`config.mk`:
```
export PLATFORM = asap7
export DESIGN_NAME = uart_rx_byte
export DESIGN_NICKNAME = d
export VERILOG_FILES = /design/src/rtl/uart_pkg.sv /design/src/rtl/uart_baud_tick.sv /design/src/rtl/uart_rx_byte.sv
export SDC_FILE = /design/constraint.sdc
export NUM_CORES = 1
export LEC_CHECK = 0
export BUFFER_PORTS_ARGS = -buffer_cell BUFx2_ASAP7_75t_R
export CAP_MARGIN = 15
export CORE_MARGIN = 1.2
export CORE_UTILIZATION = 54
export CORNER = TC
export DETAILED_ROUTE_END_ITERATION = 7
export HOLD_SLACK_MARGIN = 6.0
export PLACE_DENSITY = 0.75
export RECOVER_POWER = 25
export SLEW_MARGIN = 20
export SYNTH_ARGS = -nofsm -noshare
export SYNTH_HDL_FRONTEND = slang
export SYNTH_SLANG_ARGS = --single-unit
```
`constraint.sdc`:
```
# times in ps, capacitances in fF
create_clock -name iCLK -period 620 [get_ports iCLK]
set_input_delay 31 -clock iCLK [delete_from_list [all_inputs] [get_ports iCLK]]
set_output_delay 31 -clock iCLK [all_outputs]
set_load 2 [all_outputs]
```
`src/rtl/uart_pkg.sv`:
```
// rtl/uart_pkg.sv - shared UART definitions: receiver states, oversampling constants, divisor helper
package uart_pkg;

    // Ticks per bit and the tick index that lands in the middle of a bit.
    localparam int unsigned OVERSAMPLE = 16;
    localparam int unsigned MID_SAMPLE = 8;

    typedef enum logic [2:0] {
        ST_IDLE      = 3'd0,
        ST_START     = 3'd1,
        ST_DATA      = 3'd2,
        ST_PARITY    = 3'd3,
        ST_STOP      = 3'd4,
        ST_WAIT_HIGH = 3'd5
    } uart_rx_state_t;

    // Oversample-tick divisor, rounded to nearest: round(clk_freq / (baud * OVERSAMPLE)).
    function automatic int unsigned calc_divisor(input int unsigned clk_freq,
                                                 input int unsigned baud);
        int unsigned den;
        den = baud * OVERSAMPLE;
        return (clk_freq + den / 2) / den;
    endfunction

endpackage

```
`src/rtl/uart_baud_tick.sv`:
```
// rtl/uart_baud_tick.sv - divisor counter producing a one-cycle tick every DIV clocks
//
// Ports:
//   clk_i      system clock
//   rst_ni     asynchronous active-low reset
//   restart_i  synchronous restart: counter forced to 0, no tick this cycle
//   tick_o     one-cycle pulse when the counter wraps from DIV-1 to 0
module uart_baud_tick #(
    parameter int unsigned DIV = 27
) (
    input  logic clk_i,
    input  logic rst_ni,
    input  logic restart_i,
    output logic tick_o
);

    localparam int unsigned CW = (DIV > 1) ? $clog2(DIV) : 1;
    localparam logic [CW-1:0] LAST = CW'(DIV - 1);

    logic [CW-1:0] cnt_q;
    logic [CW-1:0] cnt_d;

    always_comb begin
        cnt_d = cnt_q + CW'(1);
        if (restart_i || (cnt_q == LAST)) begin
            cnt_d = '0;
        end
    end

    assign tick_o = !restart_i && (cnt_q == LAST);

    always_ff @(posedge clk_i or negedge rst_ni) begin
        if (!rst_ni) begin
            cnt_q <= '0;
        end else begin
            cnt_q <= cnt_d;
        end
    end

endmodule

```
`src/rtl/uart_rx_byte.sv`:
```
// rtl/uart_rx_byte.sv - 16x oversampling UART receiver with a valid/ack byte holding register
//
// Optional feature macro: UART_RX_PARITY_EN (8E1 frame with even parity check; 8N1 otherwise).
//
// Ports:
//   iCLK         system clock
//   iRST_N       asynchronous active-low reset
//   iRXD         raw serial line, idle high, asynchronous to iCLK
//   iACK         consumer acknowledge, clears oVALID and oOVERRUN
//   oDATA        received byte, stable while oVALID=1
//   oVALID       byte available in holding register
//   oFRAME_ERR   one-cycle pulse: stop bit sampled low
//   oPARITY_ERR  one-cycle pulse: parity mismatch (always 0 in 8N1 builds)
//   oOVERRUN     sticky: a byte completed while oVALID=1 and was dropped
//   oBUSY        receiver is inside a frame (state other than IDLE)
module uart_rx_byte
    import uart_pkg::*;
#(
    parameter int unsigned CLK_FREQ = 50000000,
    parameter int unsigned BAUD     = 115200
) (
    input  logic       iCLK,
    input  logic       iRST_N,
    input  logic       iRXD,
    input  logic       iACK,
    output logic [7:0] oDATA,
    output logic       oVALID,
    output logic       oFRAME_ERR,
    output logic       oPARITY_ERR,
    output logic       oOVERRUN,
    output logic       oBUSY
);

    localparam int unsigned DIV = calc_divisor(CLK_FREQ, BAUD);

    logic           rx_meta_q, rxs_q;
    uart_rx_state_t state_q, state_d;
    logic [3:0]     samp_q, samp_d;
    logic [2:0]     bit_q, bit_d;
    logic [7:0]     shift_q, shift_d;
    logic [7:0]     data_q, data_d;
    logic           valid_q, valid_d;
    logic           overrun_q, overrun_d;
    logic           ferr_q;
    logic           tick, restart, mid_tick, end_tick;
    logic           deliver, frame_bad;

    // Restarting the divisor on the start edge puts every later sample point
    // a fixed number of ticks after the falling edge, i.e. at mid-bit.
    assign restart  = (state_q == ST_IDLE) && !rxs_q;
    assign mid_tick = tick && (samp_q == 4'(MID_SAMPLE - 1));
    assign end_tick = tick && (samp_q == 4'(OVERSAMPLE - 1));

    uart_baud_tick #(
        .DIV (DIV)
    ) u_tick (
        .clk_i     (iCLK),
        .rst_ni    (iRST_N),
        .restart_i (restart),
        .tick_o    (tick)
    );

`ifdef UART_RX_PARITY_EN
    logic par_bad_q, par_bad_d;
    logic perr_q;
    logic stop_tick;
    assign stop_tick = (state_q == ST_STOP) && end_tick;
`endif

    always_comb begin
        state_d   = state_q;
        samp_d    = samp_q;
        bit_d     = bit_q;
        shift_d   = shift_q;
        deliver   = 1'b0;
        frame_bad = 1'b0;
`ifdef UART_RX_PARITY_EN
        par_bad_d = par_bad_q;
`endif
        if (tick) begin
            samp_d = samp_q + 4'd1;
        end
        case (state_q)
            ST_IDLE: begin
                samp_d = 4'd0;
                if (!rxs_q) begin
                    state_d = ST_START;
                end
            end
            ST_START: begin
                if (mid_tick) begin
                    samp_d  = 4'd0;
                    bit_d   = 3'd0;
                    // Line back high at mid-bit: a glitch, not a start bit.
                    state_d = rxs_q ? ST_IDLE : ST_DATA;
                end
            end
            ST_DATA: begin
                if (end_tick) begin
                    shift_d = {rxs_q, shift_q[7:1]};
                    bit_d   = bit_q + 3'd1;
                    if (bit_q == 3'd7) begin
`ifdef UART_RX_PARITY_EN
                        state_d = ST_PARITY;
`else
                        state_d = ST_STOP;
`endif
                    end
                end
            end
`ifdef UART_RX_PARITY_EN
            ST_PARITY: begin
                if (end_tick) begin
                    par_bad_d = rxs_q ^ (^shift_q);
                    state_d   = ST_STOP;
                end
            end
`endif
            ST_STOP: begin
                if (end_tick) begin
                    if (rxs_q) begin
                        deliver = 1'b1;
                        state_d = ST_IDLE;
                    end else begin
                        frame_bad = 1'b1;
                        state_d   = ST_WAIT_HIGH;
                    end
                end
            end
            ST_WAIT_HIGH: begin
                // Hold off until the line idles so a break reports one error.
                if (rxs_q) begin
                    state_d = ST_IDLE;
                end
            end
            default: begin
                state_d = ST_IDLE;
            end
        endcase
    end

    always_comb begin
        data_d    = data_q;
        valid_d   = valid_q;
        overrun_d = overrun_q;
        if (valid_q && iACK) begin
            valid_d   = 1'b0;
            overrun_d = 1'b0;
        end
        if (deliver) begin
            // An ack in the delivery cycle frees the register for the new byte.
            if (!valid_q || iACK) begin
                data_d  = shift_q;
                valid_d = 1'b1;
            end else begin
                overrun_d = 1'b1;
            end
        end
    end

    always_ff @(posedge iCLK or negedge iRST_N) begin
        if (!iRST_N) begin
            rx_meta_q <= 1'b1;
            rxs_q     <= 1'b1;
            state_q   <= ST_IDLE;
            samp_q    <= 4'd0;
            bit_q     <= 3'd0;
            shift_q   <= 8'h00;
            data_q    <= 8'h00;
            valid_q   <= 1'b0;
            overrun_q <= 1'b0;
            ferr_q    <= 1'b0;
        end else begin
            rx_meta_q <= iRXD;
            rxs_q     <= rx_meta_q;
            state_q   <= state_d;
            samp_q    <= samp_d;
            bit_q     <= bit_d;
            shift_q   <= shift_d;
            data_q    <= data_d;
            valid_q   <= valid_d;
            overrun_q <= overrun_d;
            ferr_q    <= frame_bad;
        end
    end

`ifdef UART_RX_PARITY_EN
    always_ff @(posedge iCLK or negedge iRST_N) begin
        if (!iRST_N) begin
            par_bad_q <= 1'b0;
            perr_q    <= 1'b0;
        end else begin
            par_bad_q <= par_bad_d;
            perr_q    <= stop_tick && par_bad_q;
        end
    end
    assign oPARITY_ERR = perr_q;
`else
    assign oPARITY_ERR = 1'b0;
`endif

    assign oDATA      = data_q;
    assign oVALID     = valid_q;
    assign oFRAME_ERR = ferr_q;
    assign oOVERRUN   = overrun_q;
    assign oBUSY      = (state_q != ST_IDLE);

endmodule

```
# Word level (Yosys, flattened, before mapping)
# Cells that the tools add are included.
# totals
reg_bits	36
inputBits	4
elab_cells	73
output_inout_bits	13
# classes
add_sub_neg	3
n_reduce_logical	17
n_mux	28
eq_ne	14
# ops
operator	count
$mux 3	9
$pmux 3 s5	1
$mux 1	12
$ne 2x2->1 const B	6
$eq 3x3->1 const B	3
$mux 4	2
$pmux 4 s2	1
$pmux 3 s2	1
$reduce_and 6->1	1
$add 5x1->5 const B	1
$eq 5x5->1 const B	1
$logic_and 1x1->1	5
$mux 5	1
$add 4x1->4 const B	1
$eq 4x3->1 const B	1
$eq 4x4->1 const B	1
$reduce_and 2->1	2
$add 3x1->3 const B	1
$eq 3x1->1 const B	1
$eq 3x2->1 const B	1
$logic_not 1->1	3
$logic_not 3->1	1
$reduce_and 3->1	1
$reduce_bool 3->1	1
other kinds (3)	4

# Logic depth before layout (Yosys ltp)
# Gate-level depths: netlist of the first run.
# depth
word_depth	8
mapped_depth	7
mapped_depth_nobuf	5

# By module
# From an unflattened synthesis of the first run, not the netlist that was laid out.
# unflattened
cells_unflattened	195
area_unflattened_um2	28.329
# by_module_without_submodules
mod	cells_each	seq_area_each_um2	area_per_inst_um2	n_inst
uart_rx_byte	159	11.751	23.488	1
uart_baud_tick	36	1.895	4.841	1

# Worst setup path after synthesis of the first run
# OpenSTA, ideal clock, no wires.
# synth_timing
kind	register to register
from	register u_tick.cnt_q[0]
to	register data_q[0] (netlist: oDATA[0])
period_less_slack_ps	285.2
slack_ps	334.8
setup_time_ps	28.5
stages_incl_launch_ff	7
path_buffers	1
arrival_time_ps	256.6
required_time_ps	591.5
path_cell_list	DFFASRHQNx1 -> NAND2x1 -> OR4x1 -> BUFx2 -> OR5x1 -> AND2x2 -> AOI21x1
# synth_via
elab_chain_cells	6
# synth_lines
element	line	rtl
start: declaration	uart_baud_tick.sv:20	logic [CW-1:0] cnt_q;
start signal: assignment	uart_baud_tick.sv:36	cnt_q <= cnt_d;
$eq 5x5->1	uart_baud_tick.sv:30	assign tick_o = !restart_i && (cnt_q == LAST);
$logic_and 1x1->1	uart_baud_tick.sv:30	
$logic_and 1x1->1	uart_rx_byte.sv:52	assign end_tick = tick && (samp_q == 4'(OVERSAMPLE - 1));
$mux 1	uart_rx_byte.sv:120	if (end_tick) begin
$mux 1	uart_rx_byte.sv:83	case (state_q)
$reduce_and 2->1 (no source line)	-	
end signal: assignment	uart_rx_byte.sv:180	data_q <= data_d;
end: declaration	uart_rx_byte.sv:41	logic [7:0] data_q, data_d;
# Every way passes these cells.
# A chain may end at the register's enable or synchronous reset.

# Worst setup path in the final report of the first run
# layout_timing
from	register rxs_q
to	register state_q[1]
# layout_via
elab_chain_cells	7
word_cells_on_any_way	15
classes_between	eq/ne: 5; mux: 3; reduce/logical: 7
# layout_lines
element	line	rtl
start: declaration	uart_rx_byte.sv:36	logic rx_meta_q, rxs_q;
start signal: assignment	uart_rx_byte.sv:175	rxs_q <= rx_meta_q;
$logic_not 1->1	-	
$logic_and 1x1->1	uart_rx_byte.sv:50	assign restart = (state_q == ST_IDLE) && !rxs_q;
$logic_not 1->1	uart_baud_tick.sv:30	
$logic_and 1x1->1	uart_baud_tick.sv:30	
$logic_and 1x1->1 (on tied branches)	uart_rx_byte.sv:52, uart_rx_byte.sv:51	
$ne 2x2->1 (no source line)	-	
$reduce_and 6->1 (no source line)	-	
end signal: assignment	uart_rx_byte.sv:176	state_q <= state_d;
end: declaration	uart_rx_byte.sv:37	uart_rx_state_t state_q, state_d;
# Several ways; a longest one is shown, not always the timed one. The select of a mux whose other input is x is not followed.

==> results of run 1 <==
stage by stage:
stage / area (µm²) / hold slack (ps) / util [%]
final: 32.0 / 16.9 / 66.9
after global routing: 32.0 / 18.9 / 66.9
after floorplan: 29.2 / 4.33 / -
after CTS: 31.9 / 6.86 / 66.8
after detailed placement: 30.8 / 36.5 / 64.5
after global placement: 30.8 / 36.6 / 64.5
timing repair:
| action | in CTS | in global routing |
|---|---|---|
| resized for setup | 0 | 0 |
| hold buffers | 5 | 1 |
| endpoints found under the hold margin | 33 | 1 |
final timing paths:
| check | slack, ps | end | depth (start not counted) |
|---|---|---|---|
| max | 298 | state_q[1]$_DFFE_PN0P_ | 5 |
| min | 17 | bit_q[2]$_DFFE_PN0P_ | 2 |
| max reg2reg | 298 | state_q[1]$_DFFE_PN0P_ | 5 |
| min reg2reg | 46 | rxs_q$_DFF_PN1_ | 1 |
| max in group asynchronous | 528 | rx_meta_q$_DFF_PN1_ | 2 |
| min in group iCLK | 21 | oVALID$_DFF_PN0_ | 4 |
worst max-delay path, stage by stage, from the launching register on:
cell and delay [ps]:
DFFASRHQNx1 98, AND4x2 65, NOR3x2 26, AO32x1 51, NAND3x1 33, OA21x2 29
power by group:
part | total (W) | switching [W] | leakage, nW | internal (W)
sequential | 0.0000467 | 0.000000478 | 6.05 | 0.0000462
clock | 0.0000391 | 0.0000220 | 0.793 | 0.0000171
combinational | 0.00000470 | 0.00000359 | 18.3 | 0.00000109
total | 0.0000905 | 0.0000260 | 25.1 | 0.0000645
cells in the final DEF (no fill, tap or decap), types with 2 or more instances in the layout:
cell type / synthesis / layout
TIEHIx1: 1 / 36
OR4x1: 6 / 6
BUFx2: 4 / 27
OA21x2: 2 / 2
AND4x1: 5 / 5
OR3x1: 8 / 8
AND2x2: 22 / 22
AND3x1: 10 / 10
INVx1: 19 / 19
OAI21x1: 11 / 11
DFFASRHQNx1: 36 / 36
AOI21x1: 16 / 16
NOR2x1: 5 / 5
AO31x2: 2 / 2
OR5x1: 3 / 3
NAND2x1: 10 / 10
OA211x2: 3 / 3
OR2x2: 4 / 4
state kept, by name, summed over array words and instances (netlist names):
name and count:
rxs_q 1, shift_q 8, state_q 3, oDATA 8
oVALID 1, oFRAME_ERR 1, oOVERRUN 1, rx_meta_q 1
u_tick.cnt_q 5, samp_q 4, bit_q 3
routing by layer:
metal | GRT usage (%) | routed length, µm | vias to the layer above
M7 | 0 | 0 | -
M6 | 0 | 0 | 0
M5 | 1.85 | 6 | 0
M4 | 1.74 | 37 | 16
M3 | 12.7 | 211 | 100
M2 | 15.2 | 172 | 984
M1 | - | - | 686
final cells by class:
type / count / area, µm² / share of cell area, %
Timing Repair Buffer: 21 / 1.53 / 4.79
Multi-Input combinational cell: 116 / 12.2 / 38.0
Clock inverter: 1 / 0.0729 / 0.228
Sequential cell: 36 / 13.6 / 42.7
Tap cell: 50 / 1.46 / 4.56
Inverter: 19 / 0.831 / 2.60
Tie cell: 37 / 1.62 / 5.06
Clock buffer: 7 / 0.642 / 2.01
cells by family (layout without fill, tap and decap cells):
group | after synthesis | after routing
xor gates and xnor gates | 2 | 2
DFF | 36 | 36
buffers and inverters | 28 | 48
and+or+nand+nor | 77 | 77
AOI/OAI and AO/OA | 37 | 37
other | 2 | 37
==> summary.txt, run 1 <==
Outcome
  • Outcome: finished, final reports clean

Routing
  • Vias/cell: 6.22
  • Vias: 1,786
  • DRT iter0 DRCs: 23
  • Remaining antenna violation count: 0
  • Drt wl/cell: 1.49 µm
  • DRT Pass-1 Iters: 4
  • Routed WL: 427 µm
  • # DRC: 0

Synth
  • Fraction of registers with async set/reset: 100%
  • Synth area leaders: DFFASRHQNx1, AND2x2, AOI21x1
  • Yosys top cell area share: 49.4%
  • Largest family of logic cells by synthesized area: simple AND/OR/NAND/NOR gates
  • Top FF cell, synth: DFFASRHQNx1
  • Synthesis-stage register bit count: 36
  • Synth Instances: 182
  • Mean Syn Cell Area: 0.152 µm²
  • Synth warn: 1
  • Simple-gate share of the synthesized area: 26.5%
  • Area leader, netlist: DFFASRHQNx1
  • Post-synthesis xor/xnor area fraction: 1.16%
  • Synth unique cells: 30
  • Count leader, synth: DFFASRHQNx1
  • Commonest cells in the netlist: DFFASRHQNx1, AND2x2, INVx1
  • Sequential fraction of the synthesis area: 49.4%
  • Compound-Gate Fraction of Synth Area: 16.4%
  • Adder-cell area share of the yosys netlist: 0%
  • Mapped cell area: 27.6 µm²

Worst hold path
  • HP Class: in2async

Floorplan
  • Cell row count: 25
  • Die X: 9.55 µm
  • CORE AREA: 47.7 µm²
  • Die footprint: 91.2 µm²
  • Initial Utilization: 57.9%
  • Top Ports: 17
  • Die height: 9.55 µm

GRT
  • GR Overflow Total: 0
  • First-pass GRT wire length: 766 µm
  • Total GRT Usage: 6.47%
  • Pin count of the biggest net entering global routing: 37
  • Vias in the first global route: 1,732

STA
  • Slew Limit Fails: 0
  • Final setup margin: 298 ps
  • Worst Tran Pin Value: 161 ps
  • Final Critical Period: 322 ps
  • FMAX: 3100 MHz
  • Fin Setup TNS: 0 ps
  • Final Cycle Share: 52.0%
  • Worst Clk Skew: 4.77 ps
  • Unrepaired setup endpoints after global routing: false
  • Final hold vios: 0
  • Slew Limit Headroom: 49.7%
  • Final setup fails: 0

CTS
  • TritonCTS clock tree: built
  • H-tree depth: 2
  • Postcts setup bufs: 0
  • Root Driver: BUFx2
  • CTS clock-pin slew for the worst setup and hold paths: 32 ps
  • CTS sink count: 36
  • Clock latency on the worst-skew pair: 52 ps
  • Longest Clk Path Bufs: 2
  • Total CTS buffers: 5

Place
  • Dpl cells: 273
  • Worst slack, placed: 308 ps
  • GPL Wtd Cong: 0.549
  • DP HPWL: 321 µm
  • I/O Buffers: 15

Critical path
  • Required time worst endpoint: 655 ps
  • Startpoint types: flop
  • Crit-path max FO: 12
  • Reg2reg start: rxs_q$_DFF_PN1_
  • WP data arrival: 358 ps
  • Worst setup path class: reg2reg
  • Crit path from: rxs_q$_DFF_PN1_
  • Crit end category: flop

Layout
  • Antenna diode count: 0
  • Layout Cells excl Fill: 287
  • Nets: 240
  • Share of cells above drive strength 1: 27.8%
  • P&R area growth vs syn: 15.7%
  • Fill count: 244

Job
  • Max cap viols: 0

Pwr
  • Power, Total: 0.0000905 W
  • P_leak: 25.1 nW
  • Worst VDD drop: 0.000690 V
  • PwrDens: 2830 mW/mm²
No activity file was read; power rests on OpenSTA's default activity.
==> run 2, diff against run 1 <==
Settings changed: ABC_AREA set to 1, PLACE_DENSITY 0.75 to 0.77.
Clock period 620 ps to 265 ps, I/O delays scaled along.
==> summary.txt, run 2 <==
Outcome
  • Outcome: finished, final reports clean

Floorplan
  • Die footprint: 97.4 µm² (+6.8%)
  • Top Ports: 17 (unchanged)
  • Die height: 9.87 µm (+3.3%)
  • Die X: 9.87 µm (+3.3%)
  • Initial Utilization: 55.9% (-2.0 points)
  • CORE AREA: 53.9 µm² (+13%)
  • Cell row count: 27 (+8.0%)

Synth
  • Sequential fraction of the synthesis area: 45.3% (-4.1 points)
  • Compound-Gate Fraction of Synth Area: 15.6% (-0.73 points)
  • Post-synthesis xor/xnor area fraction: 1.06% (-0.097 points)
  • Fraction of registers with async set/reset: 100% (unchanged)
  • Synth Instances: 218 (+20%)
  • Mean Syn Cell Area: 0.138 µm² (-8.9%)
  • Commonest cells in the netlist: INVx1, DFFASRHQNx1, NAND2x1
  • Synth warn: 1 (unchanged)
  • Area leader, netlist: DFFASRHQNx1
  • Top FF cell, synth: DFFASRHQNx1
  • Yosys top cell area share: 45.3% (-4.1 points)
  • Largest family of logic cells by synthesized area: simple AND/OR/NAND/NOR gates
  • Adder-cell area share of the yosys netlist: 0% (unchanged)
  • Mapped cell area: 30.1 µm² (+9.1%)
  • Synthesis-stage register bit count: 36 (unchanged)
  • Count leader, synth: INVx1
  • Simple-gate share of the synthesized area: 30.0% (+3.5 points)
  • Synth area leaders: DFFASRHQNx1, NAND2x1, NOR2x1
  • Synth unique cells: 29 (-3.3%)

Place
  • Worst slack, placed: 1.03 ps (-307 ps)
  • I/O Buffers: 15 (unchanged)
  • GPL Wtd Cong: 0.551 (+0.27%)
  • Post-DP Area: 36.0 µm² (+17%)
  • DP HPWL: 359 µm (+12%)

Layout
  • Most frequent cells in the layout: INVx1, DFFASRHQNx1, TIEHIx1
  • Share of cells above drive strength 1: 30.2% (+2.3 points)
  • Post-route cell area: 38.9 µm² (+22%)
  • Nets: 321 (+34%)
  • P&R area growth vs syn: 29.1%
  • Commonest non-fill, non-tap cell in the layout: INVx1
  • Antenna diode count: 0 (unchanged)

Worst hold path
  • HP Class: in2async

CTS
  • CTS clock-pin slew for the worst setup and hold paths: 36 ps (+4 ps)
  • TritonCTS clock tree: built
  • CTS sink count: 36 (unchanged)
  • Total CTS buffers: 5 (unchanged)
  • Root Driver: BUFx2
  • Clock latency on the worst-skew pair: 53 ps (about the same)
  • Longest Clk Path Bufs: 2 (unchanged)
  • H-tree depth: 2 (unchanged)

GRT
  • Vias in the first global route: 1,891 (+9.2%)
  • Pin count of the biggest net entering global routing: 35 (-5.4%)
  • Total GRT Usage: 6.56% (+0.089 points)
  • GR Overflow Total: 0 (unchanged)
  • First-pass GRT wire length: 839 µm (+9.5%)

Routing
  • Remaining antenna violation count: 0 (unchanged)
  • DRT Pass-1 Iters: 4 (unchanged)
  • Drt wl/cell: 1.32 µm (-11%)
  • # DRC: 0 (unchanged)
  • Routed WL: 491 µm (+15%)
  • Vias: 2,073 (+16%)
  • Vias/cell: 5.57 (-10%)
  • DRT iter0 DRCs: 32 (+39%)

Critical path
  • Worst setup path class: reg2reg
  • WP data arrival: 297 ps (-60 ps)
  • Startpoint types: flop
  • Largest stage delay, worst path: 82 ps (-16 ps)
  • CP cell instances: AND2x4 > NAND2x2 > NAND2x2 > NOR2x2 > NAND2x2 > NOR2x2 > NAND2x1 > NAND2x1
  • CP bufs+invs: 0 (unchanged)
  • Crit-path max FO: 8 (-4)
  • Crit end category: flop
  • CP max-delay cell: DFFASRHQNx1
  • Required time worst endpoint: 300 ps (-355 ps)
  • Crit path top cell by count: NAND2x2
  • Delay-heaviest family, CP: simple AND/OR/NAND/NOR gates

STA
  • Slew Limit Fails: 0 (unchanged)
  • Final setup margin: 2.81 ps (-295 ps)
  • Final setup fails: 0 (unchanged)
  • FMAX: 3810 MHz (+23%)
  • Slew Limit Headroom: 53.4% (+3.7 points)
  • Worst Tran Pin Value: 149 ps (-11.8 ps)
  • Final Critical Period: 262 ps (-60.3 ps)
  • Unrepaired setup endpoints after global routing: true
  • Final hold vios: 0 (unchanged)
  • Final Cycle Share: 98.9% (+47 points)
  • Worst Clk Skew: 5.32 ps (+0.548 ps)

Pwr
  • P_leak: 34.2 nW (+36%)
  • PwrDens: 5980 mW/mm² (+110%)
  • Worst VDD drop: 0.00211 V (+210%)

Job
  • Max cap viols: 0 (unchanged)
==> run 2: cell types whose count changed after synthesis, moves of 7 or more <==
cell / previous run / this run
NAND2x1: 10 / 32
INVx1: 19 / 41
NOR2x1: 5 / 21
OR3x1: 8 / 1
AND2x2: 22 / 2
AO21x1: 1 / 16
AOI21x1: 16 / 6
==> run 2: worst paths after layout <==
kind	cells after the start	slack, ps	start	to
setup reg to reg	8	3	state_q[2]$_DFFE_PN0P_	oDATA[6]$_DFFE_PN0P_
setup / recovery	8	3	state_q[2]$_DFFE_PN0P_	oDATA[6]$_DFFE_PN0P_
max in group asynchronous	5	184	iRST_N	bit_q[2]$_DFFE_PN0P_
min in group iCLK	5	13	iACK	oOVERRUN$_DFF_PN0_
hold / removal	5	9	iRST_N	rx_meta_q$_DFF_PN1_
hold reg to reg	1	46	rx_meta_q$_DFF_PN1_	rxs_q$_DFF_PN1_
==> run 2: cells by family after synthesis <==
kind of cell           after synthesis
XOR/XNOR                             2
AND/OR/NAND/NOR                     87
flip-flops                          36
other                                2
AO/OA/AOI/OAI                       44
buffers and inverters               47
==> run 2: metal layers <==
metal / GRT usage [%] / part of all wire, % / wire (µm)
M4: 2.06 / 8.8 / 43
M2: 15.5 / 41 / 199
M6: 0 / 0 / 0
M3: 12.7 / 48 / 234
M5: 1.79 / 2.6 / 13
M7: 0 / 0 / 0
==> run 2: final cells by class <==
class,instances,area [µm²]
clock buffers,7,0.773
clock inverters,1,0.102
fillers,281,15.0
inverters,44,1.97
multi-input cells,133,14.3
flip-flops and latches,36,13.6
well taps,54,1.57
tie cells,37,1.62
repair buffers,60,4.96
==> run 2: tightest hold or removal path: cells and delay by family <==
kind / cells / cell delay (ps)
buffers and inverters: 5 / 82
==> run 2: repair_timing <==
| item | CTS | global route |
|---|---|---|
| hold buffers | 11 | 0 |
| gates cloned | 0 | 0 |
| endpoints found under the hold margin | 36 | 0 |
| pin swaps | 3 | 15 |
| setup buffers | 8 | 4 |
| resized for setup | 3 | 0 |
| setup endpoints to repair | 19 | 26 |
==> run 2: per-stage QoR <==
step	hold slack [ps]	std cells	power, W	setup TNS (ps)	utilization, %
4_1_cts	8.47	368	0.000233	0	71.5
6_report	8.92	372	0.000233	0	72.1
3_5_place_dp	18.7	341	0.000124	0	66.7
5_1_grt	6.58	372	0.000239	-117	72.1
3_3_place_gp	18.8	341	0.000124	0	66.7
2_1_floorplan	-13.4	253	0.000119	-143	-
==> run 2: power by group <==
part           total [W]  internal, W  leakage, nW  switching (W)
Combinational  0.0000145   0.00000455         27.0     0.00000992
Sequential      0.000109     0.000108         6.05    0.000000605
Clock           0.000109    0.0000531         1.08      0.0000562
==> run 3, diff against run 2 <==
Settings changed: PLACE_DENSITY 0.77 to 0.75.
Clock period 265 ps to 280 ps, I/O delays scaled along.
==> summary.txt, run 3 (synthesized netlist as in run 2, its figures left out) <==
Layout
  • Nets: 315 (-1.9%)
  • Fin util: 70.8% (-1.3 points)
  • Commonest non-fill, non-tap cell in the layout: INVx1
  • Share of cells above drive strength 1: 28.5% (-1.7 points)
  • Most frequent cells in the layout: INVx1, DFFASRHQNx1, TIEHIx1
  • Antenna diode count: 0 (unchanged)
  • P&R area growth vs syn: 26.8%
  • Fill count: 301 (+7.1%)

STA
  • Final setup fails: 0 (unchanged)
  • FMAX: 3720 MHz (-2.6%)
  • Slew Limit Headroom: 53.0% (-0.34 points)
  • Slew Limit Fails: 0 (unchanged)
  • Fin Setup TNS: 0 ps (unchanged)
  • Final hold vios: 0 (unchanged)
  • Fin Hold WS: 9.95 ps (+1.03 ps)
  • Worst Tran Pin Value: 150 ps (+1.09 ps)
  • Unrepaired setup endpoints after global routing: false
  • Final Critical Period: 269 ps (+6.91 ps)
  • Final Cycle Share: 96.1% (-2.8 points)
  • Worst Clk Skew: 5.33 ps (+0.0134 ps)

Critical path
  • Startpoint types: flop
  • CP bufs+invs: 1 (+1)
  • CP cell instances: BUFx6f > NAND2x1 > NOR2x2 > OAI21x1 > OAI21x1 > AOI21x1 > NAND3x1 > NAND2x1
  • Delay-heaviest family, CP: flip-flops
  • WP data arrival: 308 ps (+11 ps)
  • CP max-delay cell: DFFASRHQNx1
  • Worst setup path class: reg2reg
  • Largest stage delay, worst path: 80 ps (-2 ps)
  • Required time worst endpoint: 319 ps (+19 ps)
  • Crit-path max FO: 7 (-1)
  • Crit end category: flop

Routing
  • Routed WL: 499 µm (+1.6%)
  • Vias/cell: 5.57 (about the same)
  • Vias: 2,038 (-1.7%)
  • Remaining antenna violation count: 0 (unchanged)
  • DRT Pass-1 Iters: 3 (-1)
  • DRT iter0 DRCs: 22 (-31%)
  • # DRC: 0 (unchanged)
  • Drt wl/cell: 1.36 µm (+3.3%)

GRT
  • GR Overflow Total: 0 (unchanged)
  • First-pass GRT wire length: 852 µm (+1.5%)
  • Total GRT Usage: 6.80% (+0.24 points)
  • Vias in the first global route: 1,901 (+0.53%)
  • Pin count of the biggest net entering global routing: 35 (unchanged)

Pwr
  • PwrDens: 5390 mW/mm² (-9.8%)
  • P_leak: 32.9 nW (-3.8%)
  • P_sw: 0.0000634 W (-5.0%)
  • Logic pwr share: 6.6% (+0.4 points)
  • Power, Total: 0.000206 W (-11%)
  • Switching share of power: 30.8% (+2.1 points)
  • Share of power burned in registers: 49.8% (+3.1 points)
  • Clock power share: 43.5% (-3.5 points)
  • P_int: 0.000143 W (-14%)
  • Worst VDD drop: 0.00179 V (-15%)

Floorplan
  • Die height: 9.87 µm (unchanged)
  • Cell row count: 27 (unchanged)
  • Die X: 9.87 µm (unchanged)
  • Top Ports: 17 (unchanged)
  • Initial Utilization: 55.9% (unchanged)
  • CORE AREA: 53.9 µm² (unchanged)
  • Die footprint: 97.4 µm² (unchanged)

CTS
  • Total CTS buffers: 5 (unchanged)
  • Root Driver: BUFx2
  • CTS clock-pin slew for the worst setup and hold paths: 36 ps (about the same)
  • TritonCTS clock tree: built
  • H-tree depth: 2 (unchanged)
  • Longest Clk Path Bufs: 2 (unchanged)
  • Clock latency on the worst-skew pair: 53 ps (about the same)
  • CTS sink count: 36 (unchanged)

Outcome
  • Outcome: finished, final reports clean

Place
  • I/O Buffers: 15 (unchanged)
  • DP HPWL: 366 µm (+1.9%)
  • GPL Wtd Cong: 0.565 (+2.6%)

Worst hold path
  • HP Class: in2async

Job
  • Max cap viols: 0 (unchanged)
==> run 3: cell count changes in the layout (fill, tap and decap cells not counted) <==
cell	before	now
BUFx10	2	1
BUFx3	32	26
BUFx4f	1	0
BUFx6f	1	2
INVx3	0	1
INVx4	0	1
INVx5	1	0
NOR2x1	20	21
NOR2x2	6	5
==> run 3: path summary, 6_finish.rpt <==
kind / cells past startpoint / slack (ps) / to / from
setup / recovery: 8 / 11 / state_q[2]$_DFFE_PN0P_ / state_q[0]$_DFFE_PN0P_
hold / removal: 5 / 10 / rx_meta_q$_DFF_PN1_ / iRST_N
setup reg to reg: 8 / 11 / state_q[2]$_DFFE_PN0P_ / state_q[0]$_DFFE_PN0P_
hold reg to reg: 1 / 45 / rxs_q$_DFF_PN1_ / rx_meta_q$_DFF_PN1_
max in group asynchronous: 5 / 198 / state_q[1]$_DFFE_PN0P_ / iRST_N
min in group iCLK: 5 / 17 / oOVERRUN$_DFF_PN0_ / iACK
==> run 3: power groups by stage <==
stage               Sequential, W  Combinational [W]  Clock (W)
floorplan                0.000107         0.00000615          0
finish                   0.000103          0.0000137  0.0000897
global route             0.000103          0.0000148  0.0000964
CTS                      0.000103          0.0000135  0.0000913
detailed placement       0.000106          0.0000108          0
global placement         0.000106          0.0000107          0
==> run 3: through the flow <==
stage                     cell area, µm²  setup slack [ps]  instances
final                               38.2              10.9        366
after global routing                38.2              1.37        366
after CTS                           36.9              2.11        353
after detailed placement            35.3            -0.664        333
after global placement              35.3             0.945        333
after floorplan                     31.7             -4.25        253
==> run 3: what timing repair did <==
| action | 4_1_cts | 5_1_grt |
|---|---|---|
| pin swaps | 0 | 3 |
| hold endpoints to repair | 36 | 0 |
| setup buffers | 1 | 13 |
| gates resized for setup | 0 | 1 |
| endpoints found under the setup margin | 3 | 20 |
| hold buffers | 11 | 0 |
==> run 3: final cells by class <==
type / count / area [µm²] / share of cell area, %
Multi-Input combinational cell: 133 / 14.2 / 37.2
Sequential cell: 36 / 13.6 / 35.7
Timing Repair Buffer: 54 / 4.46 / 11.7
Inverter: 44 / 1.97 / 5.15
Tie cell: 37 / 1.62 / 4.24
Tap cell: 54 / 1.57 / 4.12
Clock buffer: 6 / 0.569 / 1.49
Clock inverter: 2 / 0.160 / 0.420
==> run 3: layer usage <==
layer	vias up	GRT usage (%)	wire (µm)
M1	819	-	-
M2	1125	15.4	193
M3	81	13.9	254
M4	13	2.10	38
M5	0	1.79	13
M6	0	0	0
M7	-	0	0
==> run 3: tightest hold or removal path: cells and delay by family <==
kind	cells	cell delay [ps]
buffers and inverters	5	82
